===== src/rtl/pulse_width_mc.sv =====
// Multi-channel RC pulse-width capture: measures the high time of each PWM input in
// prescaled ticks and publishes range-checked widths with valid/new/error/lost flags.
module pulse_width_mc #(
    parameter int CH      = 4,
    parameter int CNT_W   = 12,
    parameter int PRESC   = 1,
    parameter int MIN_W   = 2,
    parameter int MAX_W   = 2000,
    parameter int TIMEOUT = 4000
) (
    input  logic                clk,
    input  logic                rst_n,
    input  logic                en,
    input  logic [CH-1:0]       PulIn,
    output logic [CH*CNT_W-1:0] width,
    output logic [CH-1:0]       valid,
    output logic [CH-1:0]       new_stb,
    output logic [CH-1:0]       err_stb,
    output logic [CH-1:0]       lost
);

    localparam int PW    = (PRESC > 1) ? $clog2(PRESC) : 1;
    localparam int PER_W = $clog2(TIMEOUT + 1);

    localparam logic [PW-1:0]    PRESC_TOP = PW'(PRESC - 1);
    localparam logic [PER_W-1:0] PER_MAX   = PER_W'(TIMEOUT);
    localparam logic [CNT_W-1:0] MIN_C     = CNT_W'(MIN_W);
    localparam logic [CNT_W-1:0] MAX_C     = CNT_W'(MAX_W);
    localparam logic [CNT_W:0]   MAX_X     = (CNT_W + 1)'(MAX_W);

    typedef enum logic [1:0] {
        WAIT_LOW,
        WAIT_RISE,
        HIGH
    } state_e;

    logic [CH-1:0] sync1_q, sync2_q, prev_q;
    logic [PW-1:0] presc_q;
    logic [1:0]    warm_q;
    logic          tick;
    logic          primed;

    always_ff @(posedge clk or negedge rst_n) begin
        if (!rst_n) begin
            sync1_q <= '0;
            sync2_q <= '0;
            prev_q  <= '0;
        end else begin
            sync1_q <= PulIn;
            sync2_q <= sync1_q;
            prev_q  <= sync2_q;
        end
    end

    always_ff @(posedge clk or negedge rst_n) begin
        if (!rst_n) begin
            presc_q <= '0;
        end else if (presc_q == PRESC_TOP) begin
            presc_q <= '0;
        end else begin
            presc_q <= presc_q + PW'(1);
        end
    end

    assign tick = (presc_q == PRESC_TOP);

    // The cleared synchroniser reads as a false low just after reset; hold the FSMs
    // in WAIT_LOW until the pipeline carries real samples so a live pulse is discarded.
    always_ff @(posedge clk or negedge rst_n) begin
        if (!rst_n) begin
            warm_q <= '0;
        end else if (warm_q != 2'd3) begin
            warm_q <= warm_q + 2'd1;
        end
    end

    assign primed = (warm_q == 2'd3);

    for (genvar k = 0; k < CH; k++) begin : g_ch
        state_e             state_q, state_d;
        logic [CNT_W-1:0]   cnt_q, cnt_d;
        logic [CNT_W-1:0]   width_q, width_d;
        logic [PER_W-1:0]   per_q, per_d;
        logic               valid_q, valid_d;
        logic               lost_q, lost_d;
        logic               new_q, new_d;
        logic               err_q, err_d;
        logic               s, p;
        logic [CNT_W:0]     cntNext;
        logic               ovf;

        assign s       = sync2_q[k];
        assign p       = prev_q[k];
        assign cntNext = {1'b0, cnt_q} + {{CNT_W{1'b0}}, tick};
        assign ovf     = (cntNext > MAX_X);

        always_ff @(posedge clk or negedge rst_n) begin
            if (!rst_n) begin
                state_q <= WAIT_LOW;
                cnt_q   <= '0;
                width_q <= '0;
                per_q   <= '0;
                valid_q <= 1'b0;
                lost_q  <= 1'b0;
                new_q   <= 1'b0;
                err_q   <= 1'b0;
            end else begin
                state_q <= state_d;
                cnt_q   <= cnt_d;
                width_q <= width_d;
                per_q   <= per_d;
                valid_q <= valid_d;
                lost_q  <= lost_d;
                new_q   <= new_d;
                err_q   <= err_d;
            end
        end

        always_comb begin
            state_d = state_q;
            if (!en) begin
                state_d = WAIT_LOW;
            end else begin
                case (state_q)
                    WAIT_LOW:  if (primed && !s) state_d = WAIT_RISE;
                    WAIT_RISE: if (!p && s)      state_d = HIGH;
                    HIGH: begin
                        if (!s)       state_d = WAIT_RISE;
                        else if (ovf) state_d = WAIT_LOW;
                    end
                    default:          state_d = WAIT_LOW;
                endcase
            end
        end

        // Accept takes priority over a timeout reached in the same cycle.
        always_comb begin
            cnt_d   = cnt_q;
            width_d = width_q;
            per_d   = per_q;
            valid_d = valid_q;
            lost_d  = lost_q;
            new_d   = 1'b0;
            err_d   = 1'b0;
            if (!en) begin
                cnt_d   = '0;
                per_d   = '0;
                valid_d = 1'b0;
            end else begin
                if (tick && (per_q != PER_MAX)) per_d = per_q + PER_W'(1);
                case (state_q)
                    WAIT_RISE: begin
                        if (!p && s) cnt_d = {{(CNT_W-1){1'b0}}, tick};
                    end
                    HIGH: begin
                        if (s) begin
                            if (ovf) begin
                                err_d = 1'b1;
                                cnt_d = '0;
                            end else begin
                                cnt_d = cntNext[CNT_W-1:0];
                            end
                        end else if ((cnt_q >= MIN_C) && (cnt_q <= MAX_C)) begin
                            width_d = cnt_q;
                            new_d   = 1'b1;
                            valid_d = 1'b1;
                            lost_d  = 1'b0;
                            per_d   = '0;
                        end else begin
                            err_d = 1'b1;
                        end
                    end
                    default: ;
                endcase
                if ((per_q == PER_MAX) && !new_d) begin
                    valid_d = 1'b0;
                    lost_d  = 1'b1;
                end
            end
        end

        assign width[k*CNT_W +: CNT_W] = width_q;
        assign valid[k]   = valid_q;
        assign lost[k]    = lost_q;
        assign new_stb[k] = new_q;
        assign err_stb[k] = err_q;
    end

endmodule

===== config.mk =====
export PLATFORM = ihp-sg13g2
export DESIGN_NAME = pulse_width_mc
export DESIGN_NICKNAME = d
export VERILOG_FILES = /design/src/rtl/pulse_width_mc.sv
export SDC_FILE = /design/constraint.sdc
export NUM_CORES = 1
export LEC_CHECK = 0
export BUFFER_PORTS_ARGS = -buffer_cell sg13g2_buf_2
export CAP_MARGIN = 20
export CORE_MARGIN = 24
export CORE_UTILIZATION = 60
export DETAILED_ROUTE_END_ITERATION = 8
export GPL_ROUTABILITY_DRIVEN = 1
export PLACE_DENSITY_LB_ADDON = 0.2
export SYNTH_ARGS = -nofsm -noshare
export SYNTH_HDL_FRONTEND = slang
export SYNTH_SLANG_ARGS = --single-unit

===== constraint.sdc =====
create_clock -name clk -period 3 [get_ports clk]
set_input_delay 0.6 -clock clk [delete_from_list [all_inputs] [get_ports clk]]
set_output_delay 0.6 -clock clk [all_outputs]
set_load 0.005 [all_outputs]

===== ihp-sg13g2_excerpts/config.mk =====
# Some lines of ihp-sg13g2/config.mk
# The design's config.mk overrides what is set with ?=.
export DONT_USE_CELLS += \
sg13g2_lgcp_1 \
sg13g2_sighold \
sg13g2_slgcp_1 \
sg13g2_dfrbp_2
export IO_PLACER_V ?= Metal2
export IO_PLACER_H ?= Metal3
export MIN_ROUTING_LAYER    ?= Metal2
export MAX_ROUTING_LAYER    ?= Metal5

===== ihp-sg13g2_excerpts/tech.lef =====
# Some lines of ihp-sg13g2/lef/sg13g2_tech.lef
LAYER Metal2
  TYPE ROUTING ;
  DIRECTION VERTICAL ;
  PITCH 0.48 ;
  WIDTH 0.20 ;
END Metal2
LAYER Metal3
  TYPE ROUTING ;
  DIRECTION HORIZONTAL ;
  PITCH 0.42 ;
  WIDTH 0.20 ;
END Metal3
LAYER Metal4
  TYPE ROUTING ;
  DIRECTION VERTICAL ;
  PITCH 0.48 ;
  WIDTH 0.20 ;
END Metal4
LAYER Metal5
  TYPE ROUTING ;
  DIRECTION HORIZONTAL ;
  PITCH 0.42 ;
  WIDTH 0.20 ;
END Metal5
# Some lines of ihp-sg13g2/lef/sg13g2_stdcell.lef
SITE CoreSite
  CLASS CORE ;
  SIZE 0.48 BY 3.78 ;
END CoreSite

===== ihp-sg13g2_excerpts/setRC.tcl =====
# Some lines of ihp-sg13g2/setRC.tcl
# Resistance in kohm and capacitance in pF, per um of wire. Final timing uses extracted values instead.
set_layer_rc -layer Metal2 -resistance 2.53519E-03 -capacitance 1.69121E-04
set_layer_rc -layer Metal3 -resistance 1.54329E-03 -capacitance 1.82832E-04
set_layer_rc -layer Metal4 -resistance 6.31424E-04 -capacitance 1.66454E-04
set_layer_rc -layer Metal5 -resistance 6.84051E-04 -capacitance 8.57431E-05
set_wire_rc -signal -resistance 2.07259E-03 -capacitance 1.73072E-04
set_wire_rc -clock -resistance 2.48603E-03 -capacitance 1.44812E-04

===== ihp-sg13g2_excerpts/cells.lib =====
/* Excerpt of the cell library that the flow read, with its values unchanged. Cells: for some kinds
   of gate, the type with the most instances after synthesis (run 1). It also covers part of the
   worst setup path after synthesis (run 1). Delay tables are given for some arcs of that path, cut
   to the rows and columns near its slews and loads. Where several tables fit an arc's edges, the
   slowest sets its delay; tables that set no delay on this path are left out. The other tables are
   samples, cut to their first index points. Other cells, attributes and tables are omitted. */
/* ihp-sg13g2/lib/sg13g2_stdcell_typ_1p20V_25C.lib */
library (sg13g2_stdcell_typ_1p20V_25C) {
  delay_model : table_lookup;
  capacitive_load_unit (1,pf);
  leakage_power_unit : "1pW";
  time_unit : "1ns";
  voltage_unit : "1V";
  nom_temperature : 25;
  nom_voltage : 1.2;
  operating_conditions (sg13g2_stdcell_typ_1p20V_25C) {
    process : 1;
    temperature : 25;
    voltage : 1.2;
  }
  power_lut_template (POWER_7x7ds1) {
    variable_1 : input_transition_time;
    variable_2 : total_output_net_capacitance;
  }
  lu_table_template (TIMING_DELAY_7x7ds1) {
    variable_1 : input_net_transition;
    variable_2 : total_output_net_capacitance;
  }
  power_lut_template (passive_POWER_7x1ds1) {
    variable_1 : input_transition_time;
  }
  cell (sg13g2_a21oi_1) {
    area : 9.072;
    cell_leakage_power : 114.477;
    pin (Y) {
      direction : "output";
      function : "!((A1*A2)+B1)";
      timing () {
        related_pin : "B1";
        timing_sense : negative_unate;
        timing_type : combinational;
        when : "(A1 * !A2)";
        cell_rise (TIMING_DELAY_7x7ds1) {
          index_1 ("0.0186, 0.0966");
          index_2 ("0.001, 0.0234, 0.039");
          values ( \
            "0.0442518, 0.177882, 0.26846", \
            "0.0714742, 0.213119, 0.303945" \
          );
        }
      }
    }
    pin (A1) {
      direction : "input";
      capacitance : 0.00301392;
    }
    pin (A2) {
      direction : "input";
      capacitance : 0.00304949;
    }
    pin (B1) {
      direction : "input";
      capacitance : 0.00287829;
    }
  }
  cell (sg13g2_buf_1) {
    area : 7.2576;
    pin (X) {
      direction : "output";
      function : "A";
      timing () {
        related_pin : "A";
        timing_sense : positive_unate;
        timing_type : combinational;
        cell_fall (TIMING_DELAY_7x7ds1) {
          index_1 ("0.0186, 0.0966");
          index_2 ("0.001, 0.0234");
          values ( \
            "0.0526983, 0.107891", \
            "0.0854813, 0.142136" \
          );
        }
      }
    }
    pin (A) {
      direction : "input";
      capacitance : 0.00226339;
    }
  }
  cell (sg13g2_buf_2) {
    area : 9.072;
    pin (X) {
      direction : "output";
      function : "A";
      timing () {
        related_pin : "A";
        timing_sense : positive_unate;
        timing_type : combinational;
        cell_fall (TIMING_DELAY_7x7ds1) {
          index_1 ("0.0186, 0.0966, 0.174");
          index_2 ("0.001, 0.0468");
          values ( \
            "0.0610477, 0.122568", \
            "0.0973287, 0.160149", \
            "0.121182, 0.185907" \
          );
        }
      }
    }
    pin (A) {
      direction : "input";
      capacitance : 0.00261926;
    }
  }
  cell (sg13g2_dfrbpq_1) {
    area : 48.9888;
    cell_leakage_power : 510.516;
    pin (Q) {
      direction : "output";
      function : "IQ";
    }
    pin (CLK) {
      direction : "input";
      capacitance : 0.00276968;
      internal_power () {
        rise_power (passive_POWER_7x1ds1) {
          index_1 ("0.0186, 0.0966");
          values ( \
            "0.0110468, 0.0106605" \
          );
        }
      }
    }
    pin (D) {
      direction : "input";
      capacitance : 0.00141962;
    }
    pin (RESET_B) {
      direction : "input";
      capacitance : 0.00508666;
    }
    ff (IQ,IQN) {
      clear : "RESET_B'";
      clocked_on : "CLK";
      next_state : "D";
    }
  }
  cell (sg13g2_inv_1) {
    area : 5.4432;
    pin (Y) {
      direction : "output";
      function : "!(A)";
      timing () {
        related_pin : "A";
        timing_sense : negative_unate;
        timing_type : combinational;
        cell_rise (TIMING_DELAY_7x7ds1) {
          index_1 ("0.0186, 0.0966");
          index_2 ("0.001, 0.0234");
          values ( \
            "0.0205647, 0.0848969", \
            "0.0398334, 0.127379" \
          );
        }
      }
    }
    pin (A) {
      direction : "input";
      capacitance : 0.00286745;
    }
  }
  cell (sg13g2_nor2_1) {
    area : 7.2576;
    cell_leakage_power : 82.9235;
    pin (Y) {
      direction : "output";
      function : "!(A+B)";
      timing () {
        related_pin : "A";
        timing_sense : negative_unate;
        timing_type : combinational;
        cell_fall (TIMING_DELAY_7x7ds1) {
          index_1 ("0.0186, 0.0966, 0.174, 0.3294");
          index_2 ("0.001, 0.0234");
          values ( \
            "0.025147, 0.0766595", \
            "0.0514367, 0.123247", \
            "0.0665129, 0.158645", \
            "0.0866908, 0.21205" \
          );
        }
      }
      internal_power () {
        related_pin : "B";
        rise_power (POWER_7x7ds1) {
          index_1 ("0.0186, 0.0966");
          index_2 ("0.001, 0.0234, 0.039");
          values ( \
            "0.00214703, 0.00254861, 0.00255102", \
            "0.00206685, 0.00230515, 0.00233929" \
          );
        }
      }
    }
    pin (A) {
      direction : "input";
      capacitance : 0.00304068;
    }
    pin (B) {
      direction : "input";
      capacitance : 0.00291906;
    }
  }
  cell (sg13g2_o21ai_1) {
    area : 9.072;
    cell_leakage_power : 126.64;
    pin (Y) {
      direction : "output";
      function : "!((A1+A2)*B1)";
    }
    pin (A1) {
      direction : "input";
      capacitance : 0.00337155;
    }
    pin (A2) {
      direction : "input";
      capacitance : 0.0033406;
    }
    pin (B1) {
      direction : "input";
      capacitance : 0.00320963;
    }
  }
}

==> The excerpt's cells in the synthesized netlist (run 1) <==
{ "synth_cell_usage": {"columns": ["cell", "n", "total_area_um2"], "rows": [
  ["dfrbpq_1", 174, 8524.1],
  ["nor2_1", 80, 580.6],
  ["a21oi_1", 56, 508.0],
  ["o21ai_1", 49, 444.5],
  ["buf_1", 49, 355.6],
  ["inv_1", 44, 239.5],
  ["buf_2", 14, 127.0],
  ["other types (30)", 358, 4271.1],
  ["total", 824, 15050.4]
]} }

==> Cell delays on the worst setup path before layout (run 1) <==
No wires, ideal clock.
{ "synth_launch": {"kind": "input to register", "port_arrival_ns": 0.6000} }
{ "synth_path_arcs": {"columns": ["cell", "pins", "edges", "input_transition_ns", "load_cap_pF", "arc_delay_ns"], "rows": [
  ["buf_1", "A->X", "fall->fall", 0.0000, 0.0194, 0.0898],
  ["inv_1", "A->Y", "fall->rise", 0.0678, 0.0122, 0.0720],
  ["buf_2", "A->X", "rise->rise", 0.0648, 0.0296, 0.1225],
  ["nor2_1", "A->Y", "rise->fall", 0.0717, 0.0054, 0.0558],
  ["a21o_1", "B1->X", "fall->fall", 0.0376, 0.0026, 0.1026],
  ["buf_2", "A->X", "fall->fall", 0.0268, 0.0234, 0.0950],
  ["a21oi_1", "B1->Y", "fall->rise", 0.0483, 0.0267, 0.2107],
  ["nor2_1", "A->Y", "rise->fall", 0.2450, 0.0014, 0.0778]
]} }
{ "synth_capture": {"arrival_time_ns": 1.4262, "t_required_ns": 2.8704, "setup_slack_ns": 1.4442} }

==> results.md, run 1 <==
* Top-area cell type share of the netlist area at 56.64%
* GRT overflow at 0
* RSZ-0062 raised after global routing: false
* Later-pin clock latency in the skew report at 0.37 ns
* Tcrit/Tclk final at 57.50%
* CP Cell Sequence: buf_1, o21ai_1, nor2_2, a221oi_1, nand2_2, buf_1, mux2_1
* Hold buffer count at CTS at 0
* Metal2 WL at 13980 um
* Net Sw Power at 0.8704 mW
* FP Rows at 41
* Detailed router's first-iteration violation count at 302
* Least-Margin Pin Slew at 0.4516 ns
* Max-fanout violation count at 1
* Number of max-slew violations in the final report at 0
* I/O Buffers at 66
* Routed vias/inst at 6.408
* Initial antenna violation count at 0
* Clk_skew at 0.005886 ns
* Core box area at 24470 um2
* Final hold violation count at 0
* Post-route minimum period at 1.725 ns
* Worst-path fanout max at 7
* Crit start category: flip-flop
* FF-to-FF path depth at 7
* Synth top area cells: dfrbpq_1 57%, mux2_1 4.9%, nor2_1 3.9%, a21oi_1 3.4%, o21ai_1 3.0%
* Sw Share at 15.26%
* Die area at 42590 um2
* Syn Std Cell Area at 15050 um2
* Metal4 wire len at 503 um
* Maximum vdd drop at 5.290 mV
* Comb pwr share at 2.6%
* Post-DRT Antenna Nets at 0
* TritonCTS Buffers at 49
* Worst Hold Class: reg2reg
* GRT Util Overall at 7.826%
* Leak pwr at 574.1 nW
* Layout cell share with drive strength beyond 1 at 13.12%
* Clock Path Buffers at 3
* CP max stage delay at 0.34 ns
* Die width at 206.4 um
* Reg power frac at 56.4%
* Post-synth top cells: 174 x dfrbpq_1, 80 x nor2_1, 56 x a21oi_1, 49 x buf_1, 49 x o21ai_1
* Prevailing post-synth register cell: dfrbpq_1
* Failing checks: fanout limit
* Final #Nets at 940
* Worst path slowest cell: a221oi_1
* Initial core utilization at 61.49%
* TritonCTS Sinks at 174
* Gate Count Post-Synth at 824
* Clock transition at path regs at 0.03 ns
* Worst EP arrival at 1.97 ns
* Netlist cell types at 37
* Depth of the CTS H-tree at 5
* Die height at 206.4 um
* Outcome: finished with violations
* Critical Path Most Common Cell: buf_1
* Endpoints failing setup at 0
* Pwr per Cell Area at 334.3 nW/um2
* Postcts setup bufs at 0
* Routed len/inst at 25.91 um
* Tapcells at 0
* Critical Path RT at 3.25 ns
* DP HPWL at 18120 um
* Crit. End Element: flip-flop
* Synth Area per Inst at 18.27 um2
* DRC at 0
* CTS Root Cell: buf_8
* N_diodes at 0
* TritonRoute pass-1 iters at 5
* Int Pwr at 4.834 mW
* Ys Warns at 1
* Top Ports at 71
* Largest net degree at the start of global routing at 17
* TNS Setup at 0 ns
* Setup CP Type: reg2reg
* Number of global-route vias before repair at 6207
* Routed length on Metal3 at 9998 um
* CTS tree: built
* Fmax at 0.5797 GHz
* Fin util at 69.72%
* Top Layer Used: Metal4
* Sequential share of the synthesized area at 56.64%
* Layout area overhead at 13.37%
* DRT Wirelength at 24480 um
* Post_cts resized at 0
* Global-route wire length before repair at 39570 um
* Leading area contributor after synthesis: dfrbpq_1
* Rel. slew slack at 81.99%
* Via count at 6056
* Clk network pwr share at 41.0%
* Number of synthesized register bits at 174
* Max-cap viol count at 0
* Routability Congestion at 0.4916
* Most numerous cell in the Yosys netlist: dfrbpq_1
* Worst hold stages at 0
[layout by cell type, fill, tap and decap left out, drive strengths merged, types with 20 or more instances in the layout]
cell and instances:
nor2 81, mux2 41, nand3 34, nand4 20, inv 58, xnor2 29, nor3 25, buf 173
dfrbpq 174, xor2 20, o21ai 49, a21oi 57, nand2 46
[power by group through the flow]
stage	registers (mW)	logic, mW	clock network (mW)
floorplan	3.23	0.0989	0
global placement	3.24	0.143	0
detailed placement	3.24	0.149	0
CTS	3.22	0.151	2.36
global route	3.22	0.168	2.46
finish	3.22	0.150	2.34
[cell type report]
class / count / area (um2)
Sequential cell: 174 / 8524
Fill cell: 1104 / 7412
Multi-Input combinational cell: 536 / 5670
Clock buffer: 49 / 1504
Timing Repair Buffer: 124 / 1020
Inverter: 44 / 239.5
Clock inverter: 14 / 76.20
Tie cell: 4 / 29.03
[cell families (layout without fill, tap and decap cells)]
group | count (synthesis) | after routing | synth area share (%)
DFF | 174 | 174 | 56.64
and+or+nand+nor | 316 | 316 | 19.43
other | 1 | 4 | 0.04822
xor gates and xnor gates | 49 | 49 | 4.726
buffers and inverters | 113 | 231 | 5.642
muxes | 41 | 41 | 4.943
AOI/OAI and AO/OA | 130 | 130 | 8.571
[per-layer routing]
layer | vias to the layer above | global-route usage, %
Metal1 | 3178 | -
Metal2 | 2770 | 20.81
Metal3 | 108 | 11.46
Metal4 | 0 | 0.08349
Metal5 | - | 0
[state kept, by name (all words and copies together), names as in the netlist]
register / count
g_ch.new_q: 4
g_ch.cnt_q: 44
prev_q: 4
sync1_q: 4
g_ch.lost_q: 4
g_ch.width_q: 44
g_ch.state_q: 8
g_ch.valid_q: 4
warm_q: 2
sync2_q: 4
g_ch.per_q: 48
g_ch.err_q: 4
[critical path, delay by kind of cell, from the launching register on]
family | cells | cell delay (ns)
flops | 1 | 0.21
buf+inv | 2 | 0.36
compound gates | 2 | 0.52
simple gates | 2 | 0.35
mux | 1 | 0.18
[through the flow]
| step | power, mW | hold slack, ns | setup WS, ns | std cells | area [um2] |
|---|---|---|---|---|---|
| 2_1_floorplan | 3.328 | 0.1836 | 1.444 | 827 | 15070 |
| 3_3_place_gp | 3.385 | 0.1838 | 1.072 | 882 | 15480 |
| 3_5_place_dp | 3.393 | 0.1848 | 0.9851 | 882 | 15480 |
| 4_1_cts | 5.730 | 0.1923 | 1.253 | 945 | 17060 |
| 5_1_grt | 5.854 | 0.1954 | 1.104 | 945 | 17060 |
| 6_report | 5.705 | 0.1914 | 1.275 | 945 | 17060 |
[path summary, 6_finish.rpt]
kind / start / slack [ns] / endpoint
hold / removal: sync1_q[1] / 0.19 / sync2_q[1]
min in group asynchronous: rst_n / 0.68 / g_ch[3].width_q[8]
setup / recovery: g_ch[0].cnt_q[4] / 1.27 / g_ch[0].width_q[7]
setup reg to reg: g_ch[0].cnt_q[4] / 1.27 / g_ch[0].width_q[7]
hold reg to reg: sync1_q[1] / 0.19 / sync2_q[1]
max in group asynchronous: rst_n / 1.75 / g_ch[3].valid_q
Power figures use the tool's default switching activity.
==> inputs of run 2 (changes only) <==
--- a/config.mk
+++ b/config.mk
@@ -8,7 +8,7 @@
 export BUFFER_PORTS_ARGS = -buffer_cell sg13g2_buf_2
 export CAP_MARGIN = 20
 export CORE_MARGIN = 24
-export CORE_UTILIZATION = 60
+export CORE_UTILIZATION = 59
 export DETAILED_ROUTE_END_ITERATION = 8
 export GPL_ROUTABILITY_DRIVEN = 1
 export PLACE_DENSITY_LB_ADDON = 0.2
==> constraint.sdc (replaced) <==
create_clock -name clk -period 1.7 [get_ports clk]
set_input_delay 0.34 -clock clk [delete_from_list [all_inputs] [get_ports clk]]
set_output_delay 0.34 -clock clk [all_outputs]
set_load 0.005 [all_outputs]
==> results.md, run 2 (synthesized netlist as in run 1, its figures left out) <==
* Outcome: finished with violations
* Failing checks: fanout limit
* Tapcells at 0
* Worst-path fanout max at 7
* Crit start category: flip-flop
* Layout cell share with drive strength beyond 1 at 13.38%
* RSZ-0062 raised after global routing: false
* TNS Setup at 0 ns
* Rel. slew slack at 85.11%
* Most common cell after layout, fill and taps aside: dfrbpq_1
* Clk_skew at 0.006409 ns
* Number of global-route vias before repair at 6113
* Max-cap viol count at 0
* Endpoints failing setup at 0
* Depth of the CTS H-tree at 5
* Worst Hold Slack at 0.05662 ns
* Tcrit/Tclk final at 92.70%
* Area post-placement at 15580 um2
* Most frequent cells in the layout: 174 x dfrbpq_1, 80 x nor2_1, 69 x buf_2, 66 x buf_1, 58 x inv_1
* Worst setup margin at 0.1240 ns
* Metal4 wire len at 492 um
* Clock Path Buffers at 3
* Post_cts resized at 0
* Setup WS pre-CTS at 0.1417 ns
* Critical Path RT at 1.95 ns
* Final hold violation count at 0
* Via count at 6099
* Crit. End Element: flip-flop
* Max FFs per register at 48
* Top Ports at 71
* Die height at 207.7 um
* Fmax at 0.6345 GHz
* Core box area at 24700 um2
* DP HPWL at 18380 um
* GRT Util Overall at 7.681%
* DRT Wirelength at 24540 um
* Die width at 207.7 um
* Worst EP arrival at 1.83 ns
* Die area at 43150 um2
* Metal2 WL at 14210 um
* CTS tree: built
* Global-route wire length before repair at 39290 um
* Initial core utilization at 60.94%
* Number of max-slew violations in the final report at 0
* Pwr per Cell Area at 586.0 nW/um2
* Routed length on Metal3 at 9834 um
* Post-DRT Antenna Nets at 0
* Final #Nets at 952
* Routability Congestion at 0.4816
* Maximum vdd drop at 5.402 mV
* Layout area overhead at 14.03%
* Total power draw at 10.06 mW
* TritonCTS Buffers at 49
* Final instance area at 17160 um2
* Setup CP Type: reg2reg
* Largest net degree at the start of global routing at 17
* CTS Root Cell: buf_8
* Routed len/inst at 25.64 um
* Least-Margin Pin Slew at 0.3735 ns
* DRC at 0
* Routed vias/inst at 6.373
* Initial antenna violation count at 0
* TritonRoute pass-1 iters at 4
* TritonCTS Sinks at 174
* Post-route minimum period at 1.576 ns
* I/O Buffers at 66
* Hold buffer count at CTS at 0
* GRT overflow at 0
* Leak pwr at 583.7 nW
* Worst Hold Class: in2reg
* Max-fanout violation count at 1
* Top reg by flops: g_ch.per_q
* Top Registers: g_ch.per_q: 48 flops, g_ch.cnt_q: 44 flops, g_ch.width_q: 44 flops
* N_diodes at 0
* Detailed router's first-iteration violation count at 358
* Postcts setup bufs at 0
* Clock transition at path regs at 0.03 ns
* Later-pin clock latency in the skew report at 0.37 ns
* FP Rows at 41
[run 2: cell count changes in the layout (fill, tap and decap cells not counted), sizes merged]
| cell | change |
|---|---|
| buf | +12 |
[run 2: area by class of cell]
type                            count  area [um2]
Sequential cell                   174        8524
Fill cell                        1104        7535
Multi-Input combinational cell    536        5670
Clock buffer                       49        1504
Timing Repair Buffer              136        1119
Inverter                           44       239.5
Clock inverter                     14       76.20
Tie cell                            4       29.03
[run 2: worst paths after layout]
kind                       cells after the start                  to  slack (ns)             start
max reg2reg                                    6  g_ch[3].width_q[2]        0.12  g_ch[3].cnt_q[1]
min in group asynchronous                      2       g_ch[0].new_q        0.38             rst_n
min                                            1          sync1_q[0]        0.06          PulIn[0]
max                                            6  g_ch[3].width_q[2]        0.12  g_ch[3].cnt_q[1]
min reg2reg                                    0          sync2_q[1]        0.19        sync1_q[1]
max in group asynchronous                      3  g_ch[1].width_q[1]        0.95             rst_n
[run 2: layer usage]
| layer | global-route usage [%] | part of all wire (%) |
|---|---|---|
| Metal2 | 20.90 | 58 |
| Metal4 | 0 | 2.0 |
| Metal5 | 0 | 0 |
| Metal3 | 10.94 | 40 |
[run 2: stage by stage]
stage	util (%)	std cells
6_report	69.49	957
4_1_cts	69.49	957
3_3_place_gp	63.09	894
5_1_grt	69.49	957
3_5_place_dp	63.09	894
2_1_floorplan	-	827
[run 2: report_power, final]
part	internal [mW]	switching, mW
sequential	5.62	0.0589
clock	2.81	1.29
combinational	0.0999	0.170
total	8.53	1.52
[run 2: worst max-delay path, cell delays in order (launching register included)]
cell and delay [ns]:
dfrbpq_1 0.23, nor4_2 0.24, nand3_1 0.12, a221oi_1 0.29, nand2_2 0.23, buf_2 0.18, mux2_1 0.15
==> inputs of run 3 (changes only) <==
--- a/config.mk
+++ b/config.mk
@@ -11,6 +11,7 @@
 export CORE_UTILIZATION = 59
 export DETAILED_ROUTE_END_ITERATION = 8
 export GPL_ROUTABILITY_DRIVEN = 1
+export HOLD_SLACK_MARGIN = 0.12
 export PLACE_DENSITY_LB_ADDON = 0.2
 export SYNTH_ARGS = -nofsm -noshare
 export SYNTH_HDL_FRONTEND = slang
==> results.md, run 3 (synthesized netlist as in run 1, its figures left out) <==
* Detailed router's first-iteration violation count at 362
* GR Util Metal3 at 10.94%
* # fillers at 1099
* Endpoints failing setup at 0
* Layout cell share with drive strength beyond 1 at 13.32%
* Critical Path RT at 1.95 ns
* Largest net degree at the start of global routing at 17
* Via count at 6111
* Setup CP Type: reg2reg
* GRT overflow at 0
* Most common cell after layout, fill and taps aside: dfrbpq_1
* Post-DRT Antenna Nets at 0
* Number of global-route vias before repair at 6128
* I/O Buffers at 66
* Top Registers: g_ch.per_q: 48 flops, g_ch.cnt_q: 44 flops, g_ch.width_q: 44 flops
* TritonRoute pass-1 iters at 4
* Depth of the CTS H-tree at 5
* Clock transition at path regs at 0.03 ns
* Crit. End Element: flip-flop
* Worst Hold Slack at 0.1918 ns
* Outcome: finished with violations
* TritonCTS Sinks at 174
* Total power draw at 10.06 mW
* Max-cap viol count at 0
* GRT Util Overall at 7.701%
* Final hold violation count at 0
* Global-route wire length before repair at 39400 um
* Rel. slew slack at 85.60%
* Multi-input logic area at 5670 um2
* Fmax at 0.6356 GHz
* Layout area overhead at 14.47%
* Post-route minimum period at 1.573 ns
* Routability Congestion at 0.4816
* Later-pin clock latency in the skew report at 0.37 ns
* Least-Margin Pin Slew at 0.3612 ns
* Reg2reg start: g_ch[3].cnt_q[1]
* Tapcells at 0
* Clock Path Buffers at 3
* Worst-path fanout max at 7
* GR peak layer: Metal2
* DP HPWL at 18380 um
* CTS Root Cell: buf_8
* Grt Metal2 use at 20.99%
* Postcts setup bufs at 0
* Core box area at 24700 um2
* Pwr per Cell Area at 584.2 nW/um2
* Clk_skew at 0.006176 ns
* TNS Setup at 0 ns
* Failing checks: fanout limit
* Max-fanout violation count at 1
* DRT Wirelength at 24520 um
* Worst Hold Class: reg2reg
* Top reg by flops: g_ch.per_q
* Most frequent cells in the layout: 174 x dfrbpq_1, 80 x nor2_1, 69 x buf_2, 66 x buf_1, 58 x inv_1
* FF-to-FF path depth at 6
* RSZ-0062 raised after global routing: false
* Final instance area at 17230 um2
* Leak pwr at 581.3 nW
* Die area at 43150 um2
* TritonCTS Buffers at 49
* Register area at 8524 um2
* Fin util at 69.75%
* CP Capture Point: g_ch[3].width_q[2]
* Die width at 207.7 um
* Area post-placement at 15580 um2
* Number of max-slew violations in the final report at 0
* Initial core utilization at 60.94%
* Max FFs per register at 48
* Reg-to-reg endpoint: g_ch[3].width_q[2]
* CTS tree: built
* FP Rows at 41
* Worst path slowest cell: a221oi_1
* DRC at 0
* Crit path from: g_ch[3].cnt_q[1]
* Tcrit/Tclk final at 92.55%
* Maximum vdd drop at 5.405 mV
* Routed len/inst at 25.51 um
* Initial antenna violation count at 0
* Crit start category: flip-flop
* Top Ports at 71
* CP max stage delay at 0.29 ns
* Routed vias/inst at 6.359
* Final #Nets at 956
* CP Cell Sequence: nor4_2, nand3_1, a221oi_1, nand2_2, buf_2, mux2_1
* N_diodes at 0
* Die height at 207.7 um
* R2R Setup Slk at 0.13 ns
* Worst EP arrival at 1.82 ns
* Metal4 Usage GRT at 0%
run 3: cell count changes in the layout (fill, tap and decap cells not counted):
cell	delta
dlygate4sd3_1	+4
run 3: worst max-delay path: cells and delay by family (launching register included):
| kind | cells | cell delay (ns) |
|---|---|---|
| buf+inv | 1 | 0.18 |
| flops | 1 | 0.23 |
| mux | 1 | 0.15 |
| simple gates | 3 | 0.59 |
| compound gates | 1 | 0.29 |
run 3: timing repair:
| item | in CTS | in global routing |
|---|---|---|
| resized for setup | 0 | 0 |
| hold buffers | 4 | 0 |
| setup endpoints to repair | 0 | 1 |
| hold endpoints to repair | 4 | 0 |
run 3: metal layers:
| metal | wire length, um | part of all wire (%) |
|---|---|---|
| Metal2 | 14200 | 58 |
| Metal3 | 9801 | 40 |
| Metal4 | 522 | 2.1 |
| Metal5 | 0 | 0 |
run 3: worst min path at each step:
stage	startpoint	end	slack, ns	cells after the start
6_report	sync1_q[1]	sync2_q[1]	0.19	0
5_1_grt	sync1_q[3]	sync2_q[3]	0.19	0
4_1_cts	sync1_q[1]	sync2_q[1]	0.19	0
3_5_place_dp	sync1_q[1]	sync2_q[1]	0.18	0
3_3_place_gp	sync1_q[1]	sync2_q[1]	0.18	0
2_1_floorplan	sync1_q[0]	sync2_q[0]	0.18	0
run 3: area by class of cell:
class | count | share of cell area [%]
clock inverters | 14 | 0.4423
repair buffers | 140 | 6.877
tie cells | 4 | 0.1685
clock buffers | 49 | 8.731
flip-flops and latches | 174 | 49.48
multi-input cells | 536 | 32.91
inverters | 44 | 1.390
run 3: power by group:
group,internal [mW],switching [mW]
sequential,5.62,0.0588
combinational,0.105,0.171
clock,2.81,1.29
run 3: metrics by stage:
step	cells	setup slack, ns
2_1_floorplan	827	0.3873
3_5_place_dp	894	0.1417
4_1_cts	961	0.1338
3_3_place_gp	894	0.2072
5_1_grt	961	0.006263
6_report	961	0.1267
